File: config.mk
export PLATFORM = asap7
export DESIGN_NAME = windowed_register_file
export DESIGN_NICKNAME = d
export VERILOG_FILES = /design/src/rtl/sparc_rf_pkg.sv /design/src/rtl/rf_window_map.sv /design/src/rtl/windowed_register_file.sv
export SDC_FILE = /design/constraint.sdc
export NUM_CORES = 2
export LEC_CHECK = 0
export ABC_AREA = 0
export BUFFER_PORTS_ARGS = -buffer_cell BUFx2_ASAP7_75t_R
export CORE_ASPECT_RATIO = 0.5
export CORE_MARGIN = 1
export CORE_UTILIZATION = 60
export CORNER = BC
export DETAILED_ROUTE_END_ITERATION = 8
export PLACE_DENSITY_LB_ADDON = 0.3
export SYNTH_ARGS = -nofsm -noshare
export SYNTH_HDL_FRONTEND = slang
export SYNTH_SLANG_ARGS = --single-unit
File: constraint.sdc
# times in ps, capacitances in fF
create_clock -name Clk -period 475 [get_ports Clk]
set_input_delay 71.25 -clock Clk [delete_from_list [all_inputs] [get_ports Clk]]
set_output_delay 71.25 -clock Clk [all_outputs]
set_load 1 [all_outputs]
File: src/rtl/sparc_rf_pkg.sv
// sparc_rf_pkg
//   Shared constants and the logical-to-physical register mapping for the
//   windowed SPARC integer register file.
//   Contents:
//     NUM_GLOBALS, WINDOW_STRIDE  - physical layout constants
//     REG_ZERO/REG_OUT_FIRST/REG_IN_FIRST - logical register range bounds
//     rot_kind_e                  - window rotation request classification
//     phys_index()                - logical reg + window -> physical index
package sparc_rf_pkg;

    localparam int unsigned NUM_GLOBALS   = 8;
    localparam int unsigned WINDOW_STRIDE = 16;

    localparam logic [4:0] REG_ZERO      = 5'd0;
    localparam logic [4:0] REG_OUT_FIRST = 5'd8;
    localparam logic [4:0] REG_IN_FIRST  = 5'd24;

    typedef enum logic [1:0] {
        ROT_NONE,
        ROT_SAVE,
        ROT_RESTORE,
        ROT_LOAD
    } rot_kind_e;

    // Outs and locals (r8-r23) sit in the window's own 16-entry slice; ins
    // (r24-r31) alias the outs of the next-higher window, modulo nwindows.
    function automatic int unsigned phys_index(input logic [4:0]  logical,
                                               input int unsigned window,
                                               input int unsigned nwindows);
        if (logical < REG_OUT_FIRST)
            return 32'(logical);
        else if (logical < REG_IN_FIRST)
            return NUM_GLOBALS + WINDOW_STRIDE * window
                   + 32'(logical - REG_OUT_FIRST);
        else
            return NUM_GLOBALS + WINDOW_STRIDE * ((window + 1) % nwindows)
                   + 32'(logical - REG_IN_FIRST);
    endfunction

endpackage

File: src/rtl/rf_window_map.sv
// rf_window_map
//   Purely combinational translation of a logical register number within a
//   given window to a physical register-array index.
//   Ports:
//     logical_reg  in   5    logical register r0..r31
//     window       in   CW   window number (0..NWINDOWS-1)
//     phys_idx     out  PW   physical index into the register array
module rf_window_map
    import sparc_rf_pkg::*;
#(
    parameter int unsigned NWINDOWS = 4,
    localparam int unsigned CW      = $clog2(NWINDOWS),
    localparam int unsigned PW      = $clog2(NUM_GLOBALS + WINDOW_STRIDE * NWINDOWS)
) (
    input  logic [4:0]    logical_reg,
    input  logic [CW-1:0] window,
    output logic [PW-1:0] phys_idx
);

    assign phys_idx = PW'(phys_index(logical_reg, 32'(window), NWINDOWS));

endmodule

File: src/rtl/windowed_register_file.sv
// windowed_register_file
//   Windowed SPARC integer register file: one write port, two combinational
//   read ports, current window pointer (CWP) and window invalid mask (WIM).
//   SAVE/RESTORE rotate the window; rotating into a window marked invalid in
//   WIM raises a one-cycle Window_Overflow / Window_Underflow pulse instead.
//   Ports:
//     Clk, Reset_n                 clock, async active-low reset
//     Register_Dest_Sel, RF_Write_En, RF_Write_Data   write port
//     RS1_Sel/RS1_Data, RS2_Sel/RS2_Data              combinational reads
//     Save, Restore                window rotate requests
//     CWP_Load/CWP_In, WIM_Load/WIM_In                direct CWP/WIM writes
//     CWP, WIM                     current window state
//     Window_Overflow, Window_Underflow               registered trap pulses
//   Configuration:
//     RF_WRITE_BYPASS_EN - when defined, a read of the register being written
//     this cycle returns RF_Write_Data (only when the window is not rotating).
module windowed_register_file
    import sparc_rf_pkg::*;
#(
    parameter int unsigned NWINDOWS = 4,
    parameter int unsigned WIDTH    = 32,
    localparam int unsigned CW      = $clog2(NWINDOWS),
    localparam int unsigned NPHYS   = NUM_GLOBALS + WINDOW_STRIDE * NWINDOWS,
    localparam int unsigned PW      = $clog2(NPHYS)
) (
    input  logic                Clk,
    input  logic                Reset_n,
    input  logic [4:0]          Register_Dest_Sel,
    input  logic                RF_Write_En,
    input  logic [WIDTH-1:0]    RF_Write_Data,
    input  logic [4:0]          RS1_Sel,
    input  logic [4:0]          RS2_Sel,
    output logic [WIDTH-1:0]    RS1_Data,
    output logic [WIDTH-1:0]    RS2_Data,
    input  logic                Save,
    input  logic                Restore,
    input  logic                CWP_Load,
    input  logic [CW-1:0]       CWP_In,
    input  logic                WIM_Load,
    input  logic [NWINDOWS-1:0] WIM_In,
    output logic [CW-1:0]       CWP,
    output logic [NWINDOWS-1:0] WIM,
    output logic                Window_Overflow,
    output logic                Window_Underflow
);

    logic [WIDTH-1:0] regs [NPHYS];

    rot_kind_e     rot;
    logic [CW-1:0] save_target;
    logic [CW-1:0] restore_target;
    logic [CW-1:0] load_val;
    logic [CW-1:0] next_cwp;
    logic          save_trap;
    logic          restore_trap;
    logic          wr_en_eff;

    logic [PW-1:0] wr_idx;
    logic [PW-1:0] rs1_idx;
    logic [PW-1:0] rs2_idx;

    // Classify the rotation request; CWP_Load wins, Save+Restore cancel.
    always_comb begin
        rot = ROT_NONE;
        if (CWP_Load)
            rot = ROT_LOAD;
        else if (Save && !Restore)
            rot = ROT_SAVE;
        else if (Restore && !Save)
            rot = ROT_RESTORE;
    end

    always_comb begin
        save_target    = (CWP == '0) ? CW'(NWINDOWS - 1) : CWP - CW'(1);
        restore_target = (CWP == CW'(NWINDOWS - 1)) ? '0 : CWP + CW'(1);
        // Keeps a non-power-of-two window count from selecting a window
        // that does not exist.
        load_val       = CW'(32'(CWP_In) % NWINDOWS);
    end

    // The write always targets the window that will be current next cycle,
    // so a SAVE/RESTORE instruction's rd lands in the new window.
    always_comb begin
        next_cwp     = CWP;
        save_trap    = 1'b0;
        restore_trap = 1'b0;
        unique case (rot)
            ROT_LOAD: next_cwp = load_val;
            ROT_SAVE: begin
                if (WIM[save_target])
                    save_trap = 1'b1;
                else
                    next_cwp = save_target;
            end
            ROT_RESTORE: begin
                if (WIM[restore_target])
                    restore_trap = 1'b1;
                else
                    next_cwp = restore_target;
            end
            default: ;
        endcase
        wr_en_eff = RF_Write_En && (Register_Dest_Sel != REG_ZERO)
                    && !save_trap && !restore_trap;
    end

    rf_window_map #(.NWINDOWS(NWINDOWS)) u_map_wr (
        .logical_reg (Register_Dest_Sel),
        .window      (next_cwp),
        .phys_idx    (wr_idx)
    );

    rf_window_map #(.NWINDOWS(NWINDOWS)) u_map_rs1 (
        .logical_reg (RS1_Sel),
        .window      (CWP),
        .phys_idx    (rs1_idx)
    );

    rf_window_map #(.NWINDOWS(NWINDOWS)) u_map_rs2 (
        .logical_reg (RS2_Sel),
        .window      (CWP),
        .phys_idx    (rs2_idx)
    );

    always_ff @(posedge Clk or negedge Reset_n) begin
        if (!Reset_n) begin
            CWP              <= '0;
            WIM              <= '0;
            Window_Overflow  <= 1'b0;
            Window_Underflow <= 1'b0;
        end else begin
            CWP              <= next_cwp;
            if (WIM_Load)
                WIM <= WIM_In;
            Window_Overflow  <= save_trap;
            Window_Underflow <= restore_trap;
        end
    end

    always_ff @(posedge Clk or negedge Reset_n) begin
        if (!Reset_n) begin
            for (int unsigned i = 0; i < NPHYS; i++)
                regs[i] <= '0;
        end else if (wr_en_eff) begin
            regs[wr_idx] <= RF_Write_Data;
        end
    end

`ifdef RF_WRITE_BYPASS_EN
    // Bypass only when the write index was computed in the same window the
    // reads are mapped through.
    logic bypass_ok;
    assign bypass_ok = wr_en_eff && (next_cwp == CWP);
`endif

    always_comb begin
        RS1_Data = regs[rs1_idx];
        RS2_Data = regs[rs2_idx];
`ifdef RF_WRITE_BYPASS_EN
        if (bypass_ok && (rs1_idx == wr_idx))
            RS1_Data = RF_Write_Data;
        if (bypass_ok && (rs2_idx == wr_idx))
            RS2_Data = RF_Write_Data;
`endif
        if (RS1_Sel == REG_ZERO)
            RS1_Data = '0;
        if (RS2_Sel == REG_ZERO)
            RS2_Data = '0;
    end

endmodule

File: asap7_excerpts/config.mk
# Excerpt of asap7/config.mk
# The design's config.mk overrides what is set with ?=.
export DONT_USE_CELLS          = *x1p*_ASAP7* *xp*_ASAP7*
export DONT_USE_CELLS          += SDF* ICG*
export MIN_ROUTING_LAYER       ?= M2
export MIN_CLK_ROUTING_LAYER   ?= M4
export MAX_ROUTING_LAYER       ?= M7
File: asap7_excerpts/tech.lef
# Excerpt of asap7/lef/asap7_tech_1x_201209.lef
LAYER M1
  TYPE ROUTING ;
  DIRECTION VERTICAL ;
  PITCH 0.036 ;
  WIDTH 0.018 ;
END M1
LAYER M2
  TYPE ROUTING ;
  DIRECTION HORIZONTAL ;
  WIDTH 0.018 ;
  PITCH 0.045 0.036 ;
END M2
LAYER M3
  TYPE ROUTING ;
  DIRECTION VERTICAL ;
  PITCH 0.036 ;
  WIDTH 0.018 ;
END M3
LAYER M4
  TYPE ROUTING ;
  DIRECTION HORIZONTAL ;
  PITCH 0.048 ;
  WIDTH 0.024 ;
END M4
LAYER M5
  TYPE ROUTING ;
  DIRECTION VERTICAL ;
  PITCH 0.048 ;
  WIDTH 0.024 ;
END M5
LAYER M6
  TYPE ROUTING ;
  DIRECTION HORIZONTAL ;
  PITCH 0.064 ;
  WIDTH 0.032 ;
END M6
LAYER M7
  TYPE ROUTING ;
  DIRECTION VERTICAL ;
  PITCH 0.064 ;
  WIDTH 0.032 ;
  TYPE ROUTING ;
  DIRECTION VERTICAL ;
END M7
# Excerpt of asap7/lef/asap7sc7p5t_28_R_1x_220121a.lef
SITE asap7sc7p5t
  CLASS CORE ;
  SIZE 0.054 BY 0.270 ;
END asap7sc7p5t
File: asap7_excerpts/setRC.tcl
# Excerpt of asap7/setRC.tcl
# Resistance in kohm and capacitance in fF, per um of wire. Final timing uses extracted values instead.
set_layer_rc -layer M2 -resistance 4.62311E-02 -capacitance 1.84542E-01
set_layer_rc -layer M3 -resistance 3.63251E-02 -capacitance 1.53955E-01
set_layer_rc -layer M4 -resistance 2.03083E-02 -capacitance 1.89434E-01
set_layer_rc -layer M5 -resistance 1.93005E-02 -capacitance 1.71593E-01
set_layer_rc -layer M6 -resistance 1.18619E-02 -capacitance 1.76146E-01
set_layer_rc -layer M7 -resistance 1.25311E-02 -capacitance 1.47030E-01
set_wire_rc -signal -resistance 3.23151E-02 -capacitance 1.73323E-01
set_wire_rc -clock -resistance 5.13971E-02 -capacitance 1.44549E-01
File: asap7_excerpts/cells.lib
/* Excerpt of the cell library that the flow read, with its values unchanged. It holds, for a
   selection of cell families, the type with the most instances after synthesis. Some cells of the
   worst setup path after synthesis are included. Some of that path's arcs have their delay table,
   in full. Where several tables fit an arc's edges, the slowest sets its delay; tables that set no
   delay on this path are left out. All files have the units and conditions of the first. Everything
   else is left out. */
/* asap7/lib/NLDM/asap7sc7p5t_AO_RVT_FF_nldm_211120.lib.gz */
library (asap7sc7p5t_AO_RVT_FF_nldm_211120) {
  delay_model : table_lookup;
  capacitive_load_unit (1,ff);
  leakage_power_unit : "1pW";
  time_unit : "1ps";
  voltage_unit : "1V";
  nom_temperature : 0;
  nom_voltage : 0.77;
  operating_conditions (PVT_0P77V_0C) {
    process : 1;
    temperature : 0;
    voltage : 0.77;
  }
  cell (AO21x1_ASAP7_75t_R) {
    area : 0.08748;
    leakage_power () {
      value : 82.0151;
    }
    pin (Y) {
      direction : output;
      function : "(A1 * A2) + (B)";
    }
    pin (A1) {
      direction : input;
      capacitance : 0.620008;
      rise_capacitance : 0.620008;
      fall_capacitance : 0.611597;
    }
    pin (A2) {
      direction : input;
      capacitance : 0.634173;
      rise_capacitance : 0.634173;
      fall_capacitance : 0.634001;
    }
    pin (B) {
      direction : input;
      capacitance : 0.634463;
      rise_capacitance : 0.626818;
      fall_capacitance : 0.634463;
    }
  }
}
/* asap7/lib/NLDM/asap7sc7p5t_OA_RVT_FF_nldm_211120.lib.gz */
library (asap7sc7p5t_OA_RVT_FF_nldm_211120) {
  lu_table_template (delay_template_7x7_x1) {
    variable_1 : input_net_transition;
    variable_2 : total_output_net_capacitance;
  }
  cell (OA211x2_ASAP7_75t_R) {
    area : 0.11664;
    pin (Y) {
      direction : output;
      function : "(A1 * B * C) + (A2 * B * C)";
      timing () {
        related_pin : "B";
        timing_sense : positive_unate;
        timing_type : combinational;
        when : "(A1 * A2 * C)";
        cell_fall (delay_template_7x7_x1) {
          index_1 ("5, 10, 20, 40, 80, 160, 320");
          index_2 ("1.44, 2.88, 5.76, 11.52, 23.04, 46.08, 92.16");
          values ( \
            "25.5709, 28.4498, 33.0229, 40.6906, 54.6497, 81.6411, 135.344", \
            "27.1545, 30.0301, 34.6137, 42.2793, 56.2518, 83.2508, 136.919", \
            "30.2822, 33.1619, 37.7473, 45.4664, 59.4371, 86.4662, 140.152", \
            "37.2423, 40.0897, 44.6696, 52.339, 66.1468, 93.1346, 146.809", \
            "48.6831, 51.7503, 56.5542, 64.3494, 78.3568, 105.297, 158.872", \
            "65.2794, 68.6959, 73.9071, 82.1731, 96.3258, 123.216, 176.919", \
            "90.0987, 93.9446, 99.7867, 108.586, 123.282, 150.49, 204.032" \
          );
        }
      }
    }
    pin (A1) {
      direction : input;
      capacitance : 0.541166;
      rise_capacitance : 0.536639;
      fall_capacitance : 0.541166;
    }
    pin (A2) {
      direction : input;
      capacitance : 0.570419;
      rise_capacitance : 0.570067;
      fall_capacitance : 0.570419;
    }
    pin (B) {
      direction : input;
      capacitance : 0.437017;
      rise_capacitance : 0.437017;
      fall_capacitance : 0.430291;
    }
    pin (C) {
      direction : input;
      capacitance : 0.447261;
      rise_capacitance : 0.447261;
      fall_capacitance : 0.439142;
    }
  }
}
/* asap7/lib/NLDM/asap7sc7p5t_SIMPLE_RVT_FF_nldm_211120.lib.gz */
library (asap7sc7p5t_SIMPLE_RVT_FF_nldm_250407) {
  lu_table_template (delay_template_7x7) {
    variable_1 : input_net_transition;
    variable_2 : total_output_net_capacitance;
  }
  cell (NAND2x1_ASAP7_75t_R) {
    area : 0.08748;
    cell_leakage_power : 73.0228;
    leakage_power () {
      value : 73.0228;
    }
    pin (Y) {
      direction : output;
      function : "(!A) + (!B)";
    }
    pin (A) {
      direction : input;
      capacitance : 1.07898;
      rise_capacitance : 1.07898;
      fall_capacitance : 1.04531;
    }
    pin (B) {
      direction : input;
      capacitance : 1.08055;
      rise_capacitance : 1.07894;
      fall_capacitance : 1.08055;
    }
  }
  cell (OR4x1_ASAP7_75t_R) {
    area : 0.10206;
    pin (Y) {
      direction : output;
      function : "(A) + (B) + (C) + (D)";
      timing () {
        related_pin : "C";
        timing_sense : positive_unate;
        timing_type : combinational;
        cell_fall (delay_template_7x7) {
          index_1 ("5, 10, 20, 40, 80, 160, 320");
          index_2 ("0.72, 1.44, 2.88, 5.76, 11.52, 23.04, 46.08");
          values ( \
            "25.011, 27.8934, 32.5978, 40.5182, 54.6336, 81.568, 134.871", \
            "25.9044, 28.7735, 33.4832, 41.4054, 55.5268, 82.4623, 135.765", \
            "27.6714, 30.5369, 35.2469, 43.1719, 57.2928, 84.2386, 137.544", \
            "30.6466, 33.6204, 38.3894, 46.3987, 60.5524, 87.5018, 140.802", \
            "35.292, 38.3431, 43.2666, 51.441, 65.8672, 92.9728, 146.29", \
            "43.4682, 46.7068, 51.8352, 60.2463, 74.8031, 102.075, 155.58", \
            "58.0273, 61.5575, 67.1063, 75.9418, 90.8791, 118.162, 171.656" \
          );
        }
      }
    }
    pin (A) {
      direction : input;
      capacitance : 0.65693;
      rise_capacitance : 0.65693;
      fall_capacitance : 0.65538;
    }
    pin (B) {
      direction : input;
      capacitance : 0.613645;
      rise_capacitance : 0.602144;
      fall_capacitance : 0.613645;
    }
    pin (C) {
      direction : input;
      capacitance : 0.612334;
      rise_capacitance : 0.599666;
      fall_capacitance : 0.612334;
    }
    pin (D) {
      direction : input;
      capacitance : 0.630443;
      rise_capacitance : 0.61667;
      fall_capacitance : 0.630443;
    }
  }
}
/* asap7/lib/NLDM/asap7sc7p5t_SEQ_RVT_FF_nldm_220123.lib */
library (asap7sc7p5t_SEQ_RVT_FF_nldm_220123) {
  cell (DFFASRHQNx1_ASAP7_75t_R) {
    area : 0.37908;
    leakage_power () {
      value : 190.671;
    }
    pin (QN) {
      direction : output;
      function : "IQN";
    }
    pin (CLK) {
      direction : input;
      capacitance : 0.503152;
      rise_capacitance : 0.503152;
      fall_capacitance : 0.502958;
    }
    pin (D) {
      direction : input;
      capacitance : 0.623429;
      rise_capacitance : 0.623429;
      fall_capacitance : 0.620511;
    }
    pin (RESETN) {
      direction : input;
      capacitance : 0.802909;
      rise_capacitance : 0.802909;
      fall_capacitance : 0.800303;
    }
    pin (SETN) {
      direction : input;
      capacitance : 1.16446;
      rise_capacitance : 1.16211;
      fall_capacitance : 1.16446;
    }
    ff (IQN,IQNN) {
      clear : "!SETN";
      clocked_on : "CLK";
      next_state : "!D";
      preset : "!RESETN";
    }
  }
}
# After elaboration in Yosys (flattened, before gate mapping)
# Index checks and enable logic that the tools add are counted.
# W data, S select, Z words.
[op_classes]
n_bitwise = 3
n_eq_ne = 4
reduce_logical = 14
n_mux = 33
add_sub_neg = 20
order_cmp = 12
[op_table]
columns = ["op", "n"]
rows = [
  ["$bwmux W2304", 1],
  ["$bmux W32 S7", 2],
  ["$demux W32 S7", 1],
  ["$mux W32", 7],
  ["$add A7 B7 Y7", 6],
  ["$mux W7", 6],
  ["$add A4 B6 Y7 const A", 4],
  ["$ge A8 B8 Y1 const B", 3],
  ["$not A7 Y8", 3],
  ["$sub A5 B4 Y6 const B", 3],
  ["$sub A5 B5 Y6 const B", 3],
  ["$lt A5 B4 Y1 const B", 3],
  ["$lt A5 B5 Y1 const B", 3],
  ["$mux W2", 7],
  ["$logic_not A5 Y1", 2],
  ["$lt A8 B1 Y1 const B", 1],
  ["$add A2 B1 Y2 const B", 3],
  ["$eq A2 B2 Y1 const B", 3],
  ["$logic_and A1 B1 Y1", 6],
  ["$lt A2 B3 Y1 const B", 2],
  ["$mux W1", 6],
  ["$pmux W2 S3", 1],
  ["$reduce_bool A5 Y1", 1],
  ["$bmux W1 S2", 2],
  ["other kinds (4)", 7],
]
[word_totals]
out_inout_bits = 72
inputBits = 60
wordCells = 162
register_bits = 2312

# Longest topological paths before layout
[depth]
word_depth = 18
mapped_depth = 15
ltp_nobuf = 9

# Hierarchy
# Synthesis repeated with hierarchy kept, for this count alone.
[unflattened]
cells_unflattened = 16338
area_unflattened_um2 = 2151.964
[by_module_without_submodules]
columns = ["module", "area_each_um2", "seq_area_each_um2", "cells_each", "instances"]
rows = [
  ["windowed_register_file", 2148.640, 876.433, 16299, 1],
  ["rf_window_map", 1.108, 0.000, 13, 3],
]

# Least setup slack after synthesis
# Ideal clock, no wire load.
[synth_timing]
kind = "input-to-output"
from = "input RS2_Sel[0]"
to = "output RS2_Data[11]"
slack_ps = 85.6
stages = 9
arrival_time_ps = 318.2
required_ps = 403.8
n_path_buf = 7
cell_sequence = "BUFx2 > BUFx2 > BUFx2 > BUFx2 > BUFx2 > BUFx2 > OR4x1 > BUFx2 > OA211x2"
[synth_between]
elab_chain_cells = 9
word_cells_on_any_way = 14
[synth_lines]
columns = ["item", "line_no", "source"]
rows = [
  ["start: declaration", "windowed_register_file.sv:32", "input logic [4:0] RS2_Sel,"],
  ["$sub A5 B5 Y6 / $sub A5 B4 Y6 (equally long branches)", "sparc_rf_pkg.sv:37, sparc_rf_pkg.sv:34", ""],
  ["$add A7 B7 Y7, on equally long branches", "sparc_rf_pkg.sv:37, sparc_rf_pkg.sv:34", ""],
  ["$mux W7", "sparc_rf_pkg.sv:32", "else if (logical < REG_IN_FIRST)"],
  ["$mux W7", "sparc_rf_pkg.sv:30", "if (logical < REG_OUT_FIRST)"],
  ["$not A7 Y8 (implied by the code)", "windowed_register_file.sv:158", "RS2_Data = regs[rs2_idx];"],
  ["$bmux W32 S7", "windowed_register_file.sv:158", ""],
  ["$mux W32 (implied by the code) (2 in a row)", "windowed_register_file.sv:158", ""],
  ["$mux W32 (*)", "windowed_register_file.sv:167", "if (RS2_Sel == REG_ZERO)"],
  ["end: declaration", "windowed_register_file.sv:34", "output logic [WIDTH-1:0] RS2_Data,"],
]
# Mark *: on every way between the ends. The rest lies on a longest branch, timed or not. The select of a mux whose other input is x is not followed.

# Final worst setup path
[layout_timing]
from = "input RS1_Sel[0]"
to = "output RS1_Data[21]"
[layout_between]
elab_chain_cells = 9
word_cells_on_any_way = 14
[layout_lines]
columns = ["item", "line_no", "source"]
rows = [
  ["start: declaration", "windowed_register_file.sv:31", "input logic [4:0] RS1_Sel,"],
  ["$sub A5 B5 Y6 / $sub A5 B4 Y6 (equally long branches)", "sparc_rf_pkg.sv:37, sparc_rf_pkg.sv:34", ""],
  ["$add A7 B7 Y7, on equally long branches", "sparc_rf_pkg.sv:37, sparc_rf_pkg.sv:34", ""],
  ["$mux W7", "sparc_rf_pkg.sv:32", ""],
  ["$mux W7", "sparc_rf_pkg.sv:30", ""],
  ["$not A7 Y8 (implied by the code)", "windowed_register_file.sv:157", "RS1_Data = regs[rs1_idx];"],
  ["$bmux W32 S7", "windowed_register_file.sv:157", ""],
  ["$mux W32 (implied by the code) (2 in a row)", "windowed_register_file.sv:157", ""],
  ["$mux W32 (*)", "windowed_register_file.sv:165", "if (RS1_Sel == REG_ZERO)"],
  ["end: declaration", "windowed_register_file.sv:33", "output logic [WIDTH-1:0] RS1_Data,"],
]
# Marked as above.

# Cells and area after synthesis, for the excerpt's cell types
[synth_cell_usage]
columns = ["cell", "n", "area_um2"]
rows = [
  ["NAND2x1", 2423, 211.964],
  ["DFFASRHQNx1", 2280, 864.302],
  ["AO21x1", 1944, 170.061],
  ["OA211x2", 1864, 217.417],
  ["OR4x1", 69, 7.042],
  ["types not in the excerpt (41)", 8272, 683.933],
  ["total", 16852, 2154.720],
]

# Worst setup path after synthesis, arc by arc
# Ideal clock, no wire load.
[synth_path_start]
kind = "input-to-output"
port_arrival_ps = 71.2
[synth_arcs]
columns = ["cell", "pins", "edges", "input_slew_ps", "fanout", "output_load_fF", "arc_delay_ps", "out_arrival_ps"]
rows = [
  ["BUFx2", "A -> Y", "fall -> fall", 0.0, 9, 5.30, 17.2, 88.4],
  ["BUFx2", "A -> Y", "fall -> fall", 16.2, 10, 7.28, 24.8, 113.2],
  ["BUFx2", "A -> Y", "fall -> fall", 21.0, 10, 9.81, 29.3, 142.5],
  ["BUFx2", "A -> Y", "fall -> fall", 27.2, 10, 9.28, 30.2, 172.7],
  ["BUFx2", "A -> Y", "fall -> fall", 26.1, 10, 8.28, 28.7, 201.4],
  ["BUFx2", "A -> Y", "fall -> fall", 23.7, 10, 6.47, 25.9, 227.4],
  ["OR4x1", "C -> Y", "fall -> fall", 19.3, 7, 3.85, 37.8, 265.2],
  ["BUFx2", "A -> Y", "fall -> fall", 25.3, 10, 5.21, 24.8, 289.9],
  ["OA211x2", "B -> Y", "fall -> fall", 16.3, 1, 1.00, 28.3, 318.2],
]
[synth_capture]
arrival_time_ps = 318.2
required_ps = 403.7
slack_ps = 85.6

==> impl_metrics.py <==
metrics = {
    "setup_path": {
        "cpMostUsedCell": "BUFx12f",
        "worstPathMaxFanout": 62,
        "slowest_delay_ps": 44,
        "worstSetupEndpointType": "output pin",
        "crit_type": "input port to output pin",
        "cp-start-kind": "input port",
        "crit_slowest_cell": "BUFx12f",
        "critPathArrivalTime_ps": 424,
        "critPathRequiredTime_ps": 404,
        "path_cells": "BUFx10 -> BUFx12f -> BUFx12f -> BUFx12f -> OA211x2 -> OR3x1 -> AND3x1 -> AO21x1 -> OA211x2 -> AO221x1 -> BUFx2",
    },
    "timing": {
        "fin_crit_sh": 1.043,
        "setup_viol": 28,
        "maxSlewViolCount": 0,
        "rsz0062_at_grt": "yes",
        "worstMarginPinSlew_ps": 303.9,
        "final_hold_viol_count": 0,
        "max_slew_margin": 0.05038,
        "min_period_ps": 495.3,
        "fmax_ghz": 2.019,
        "tns_ps": -173.7,
        "worst_clock_skew_ps": 18.80,
        "fin_ws_ps": -20.27,
    },
    "power_and_ir_drop": {
        "ir_drop_uv": 6409,
        "share_comb_of_total_power": 0.340,
        "p_seq_frac": 0.407,
        "p_sw_frac": 0.3347,
        "leakage_nw": 1328,
        "powerDensity_mw_per_mm2": 10630,
        "switchingPower_mw": 8.227,
        "power_frac_clock": 0.253,
        "p_int_mw": 16.36,
    },
    "place": {
        "port_buffers": 131,
        "dp_cells": 18940,
        "pre_cts_slack_ps": 8.474,
        "routabilityCongestion": 0.6918,
        "dp.final_hpwl_mm": 52.70,
    },
    "cells_and_area": {
        "syn2layout_area_growth_pct": 7.309,
        "fin_util": 0.6483,
        "num-nets-final": 18640,
        "fin_cells": 19220,
        "antenna_cells": 0,
        "drive_above_1_share": 0.2698,
        "nFillCells": 18400,
    },
    "route": {
        "vias": 184200,
        "wirelength_mm": 77.69,
        "drc_errors": 0,
        "ant_nets": 0,
        "vias_per_cell": 9.581,
        "drtIter0Drc": 7320,
        "wl_per_cell_um": 4.042,
        "m3WireLength_mm": 33.32,
        "m4WireLength_mm": 22.62,
        "wl_m2_mm": 17.96,
        "drtPass1Iterations": 6,
    },
    "yosys": {
        "ys_async_sr_fraction": 1.000,
        "netlist-cell-type-count": 46,
        "synth_cells": 16850,
        "yosysMostFrequentCell": "NAND2x1",
        "synth_area_per_cell_um2": 0.1279,
        "synth_top_cells_by_count": "NAND2x1 (2423), DFFASRHQNx1 (2280), AO21x1 (1944)",
        "yosysWarnings": 1,
        "ys_seq_area_frac": 0.4011,
        "yosys-top-cells-area": "DFFASRHQNx1 (40%), OA211x2 (10%), NAND2x1 (9.8%)",
        "yosysTopAreaCell": "DFFASRHQNx1",
        "synth_ff_type": "DFFASRHQNx1",
        "netlist_area_mm2": 0.002155,
        "synth_top_area_share": 0.4011,
        "ys_ff_latch": 2280,
    },
    "global_route": {
        "grt_pass1_wl_mm": 105.5,
        "grtUsageTotal": 0.2316,
        "grt_pass1_vias": 152300,
        "grt_max_degree": 107,
        "grt_overflow": 0,
    },
    "clock_network": {
        "clock-sinks": 2280,
        "path_clk_slew_ps": 16,
        "cts.htree.levels": 3,
        "cts_root_buffer": "BUFx16f",
        "cts_buffers": 104,
        "clk_latency_ps": 102,
        "cts_tree": "built",
        "cts_max_path_buffers": 3,
    },
    "die": {
        "die_y_um": 44.38,
        "start_util": 0.6042,
        "die_area_mm2": 0.003849,
        "rows": 156,
        "die_x_um": 86.75,
        "io_pins": 132,
        "core_mm2": 0.003566,
    },
    "min_path": {
        "hp-class": "input port to async pin",
    },
    "run_status": {
        "status": "finished, violations left",
        "failed_checks": "negative setup slack",
    },
    "run": {
        "max_cap_viol_count": 0,
    },
}
==> through the flow <==
stage	cell area, µm²	hold slack (ps)	total power, mW
after floorplan	2254	36.87	16.63
after global placement	2241	38.25	18.00
after detailed placement	2241	38.47	18.11
after CTS	2308	0.09574	24.22
after global routing	2312	14.53	24.93
final	2312	21.25	24.58
==> cells by family (layout without fill, tap and decap cells) <==
family,Yosys count,count (layout),synth area share
XOR/XNOR,2,2,0.0001489
AND/OR/NAND/NOR,5789,5789,0.2370
buffers and inverters,3307,2848,0.09508
flip-flops,2280,2280,0.4011
other,1,2280,0.00002030
AO/OA/AOI/OAI,5473,5473,0.2667
==> worst paths after layout <==
path | startpoint | end | slack, ps | cells past startpoint
max | RS1_Sel[0] | RS1_Data[21] | -20 | 11
min | Reset_n | regs[1786] | 21 | 4
max reg2reg | CWP[0] | regs[1138] | 24 | 13
min reg2reg | regs[932] | regs[932] | 39 | 1
max in group asynchronous | Reset_n | regs[2050] | 256 | 6
min in group Clk | RF_Write_Data[29] | regs[541] | 24 | 2
==> metal layers <==
metal  up-vias  GRT usage  part of all wire
M7           -  0.0005909           0.00030
M6           6          0            0.0056
M5         389    0.05537             0.043
M4        2881     0.1971              0.29
M3       24620     0.4212              0.43
M2       97820     0.4823              0.23
M1       58440          -                 -
==> sequential cells by signal (all words and copies together) (netlist names) <==
signal	count
Window_Underflow	1
regs	2272
Window_Overflow	1
CWP	2
WIM	4
==> power by group through the flow <==
stage                     registers [mW]  clock network, mW  logic (mW)
after floorplan                     9.94                  0        6.69
after global placement              10.1                  0        7.88
after detailed placement            10.1                  0        7.98
after CTS                           9.98               6.14        8.10
after global routing                10.1               6.33        8.52
final                               10.0               6.21        8.36
==> layout by cell type (no fill, tap or decap), types with 19 or more instances in the layout <==
cell type    instances
OA21x2             904
OR3x1              811
AOI22x1             48
DFFASRHQNx1       2280
BUFx6f             317
TIEHIx1           2280
OR2x2              109
OAI21x1            131
AND3x1             847
NAND2x2             21
AO22x1              34
OR4x1               67
OR3x2               29
NOR2x1             978
AO21x2             281
AO32x1              46
AND2x2             407
OA211x2           1864
INVx1             1523
BUFx12              19
BUFx24             107
AO221x1            148
BUFx3              611
AO21x1            1934
BUFx2              169
OR4x2               19
NAND2x1           2420
OAI22x1             26
==> worst max-delay path, delay by kind of cell <==
family	cells	cell delay, ps
AO/OA/AOI/OAI	4	99
buffers and inverters	5	119
AND/OR/NAND/NOR	2	38
==> area by class of cell <==
cell class,instances,area (µm²),area share
Tap cell,549,16.01,0.006924
Clock buffer,149,54.18,0.02343
Sequential cell,2280,864.3,0.3738
Clock inverter,46,4.680,0.002024
Timing Repair Buffer,1119,118.2,0.05113
Inverter,1534,67.52,0.02920
Multi-Input combinational cell,11260,1088,0.4704
Tie cell,2280,99.73,0.04313
==> what timing repair did <==
item / 4_1_cts / 5_1_grt
hold endpoints to repair: 233 / 0
setup buffers: 35 / 10
cloned: 1 / 3
hold buffers: 37 / 0
setup endpoints to repair: 64 / 25
pin swaps: 37 / 17
resized for setup: 62 / 44
(Power assumes the default switching activity.)
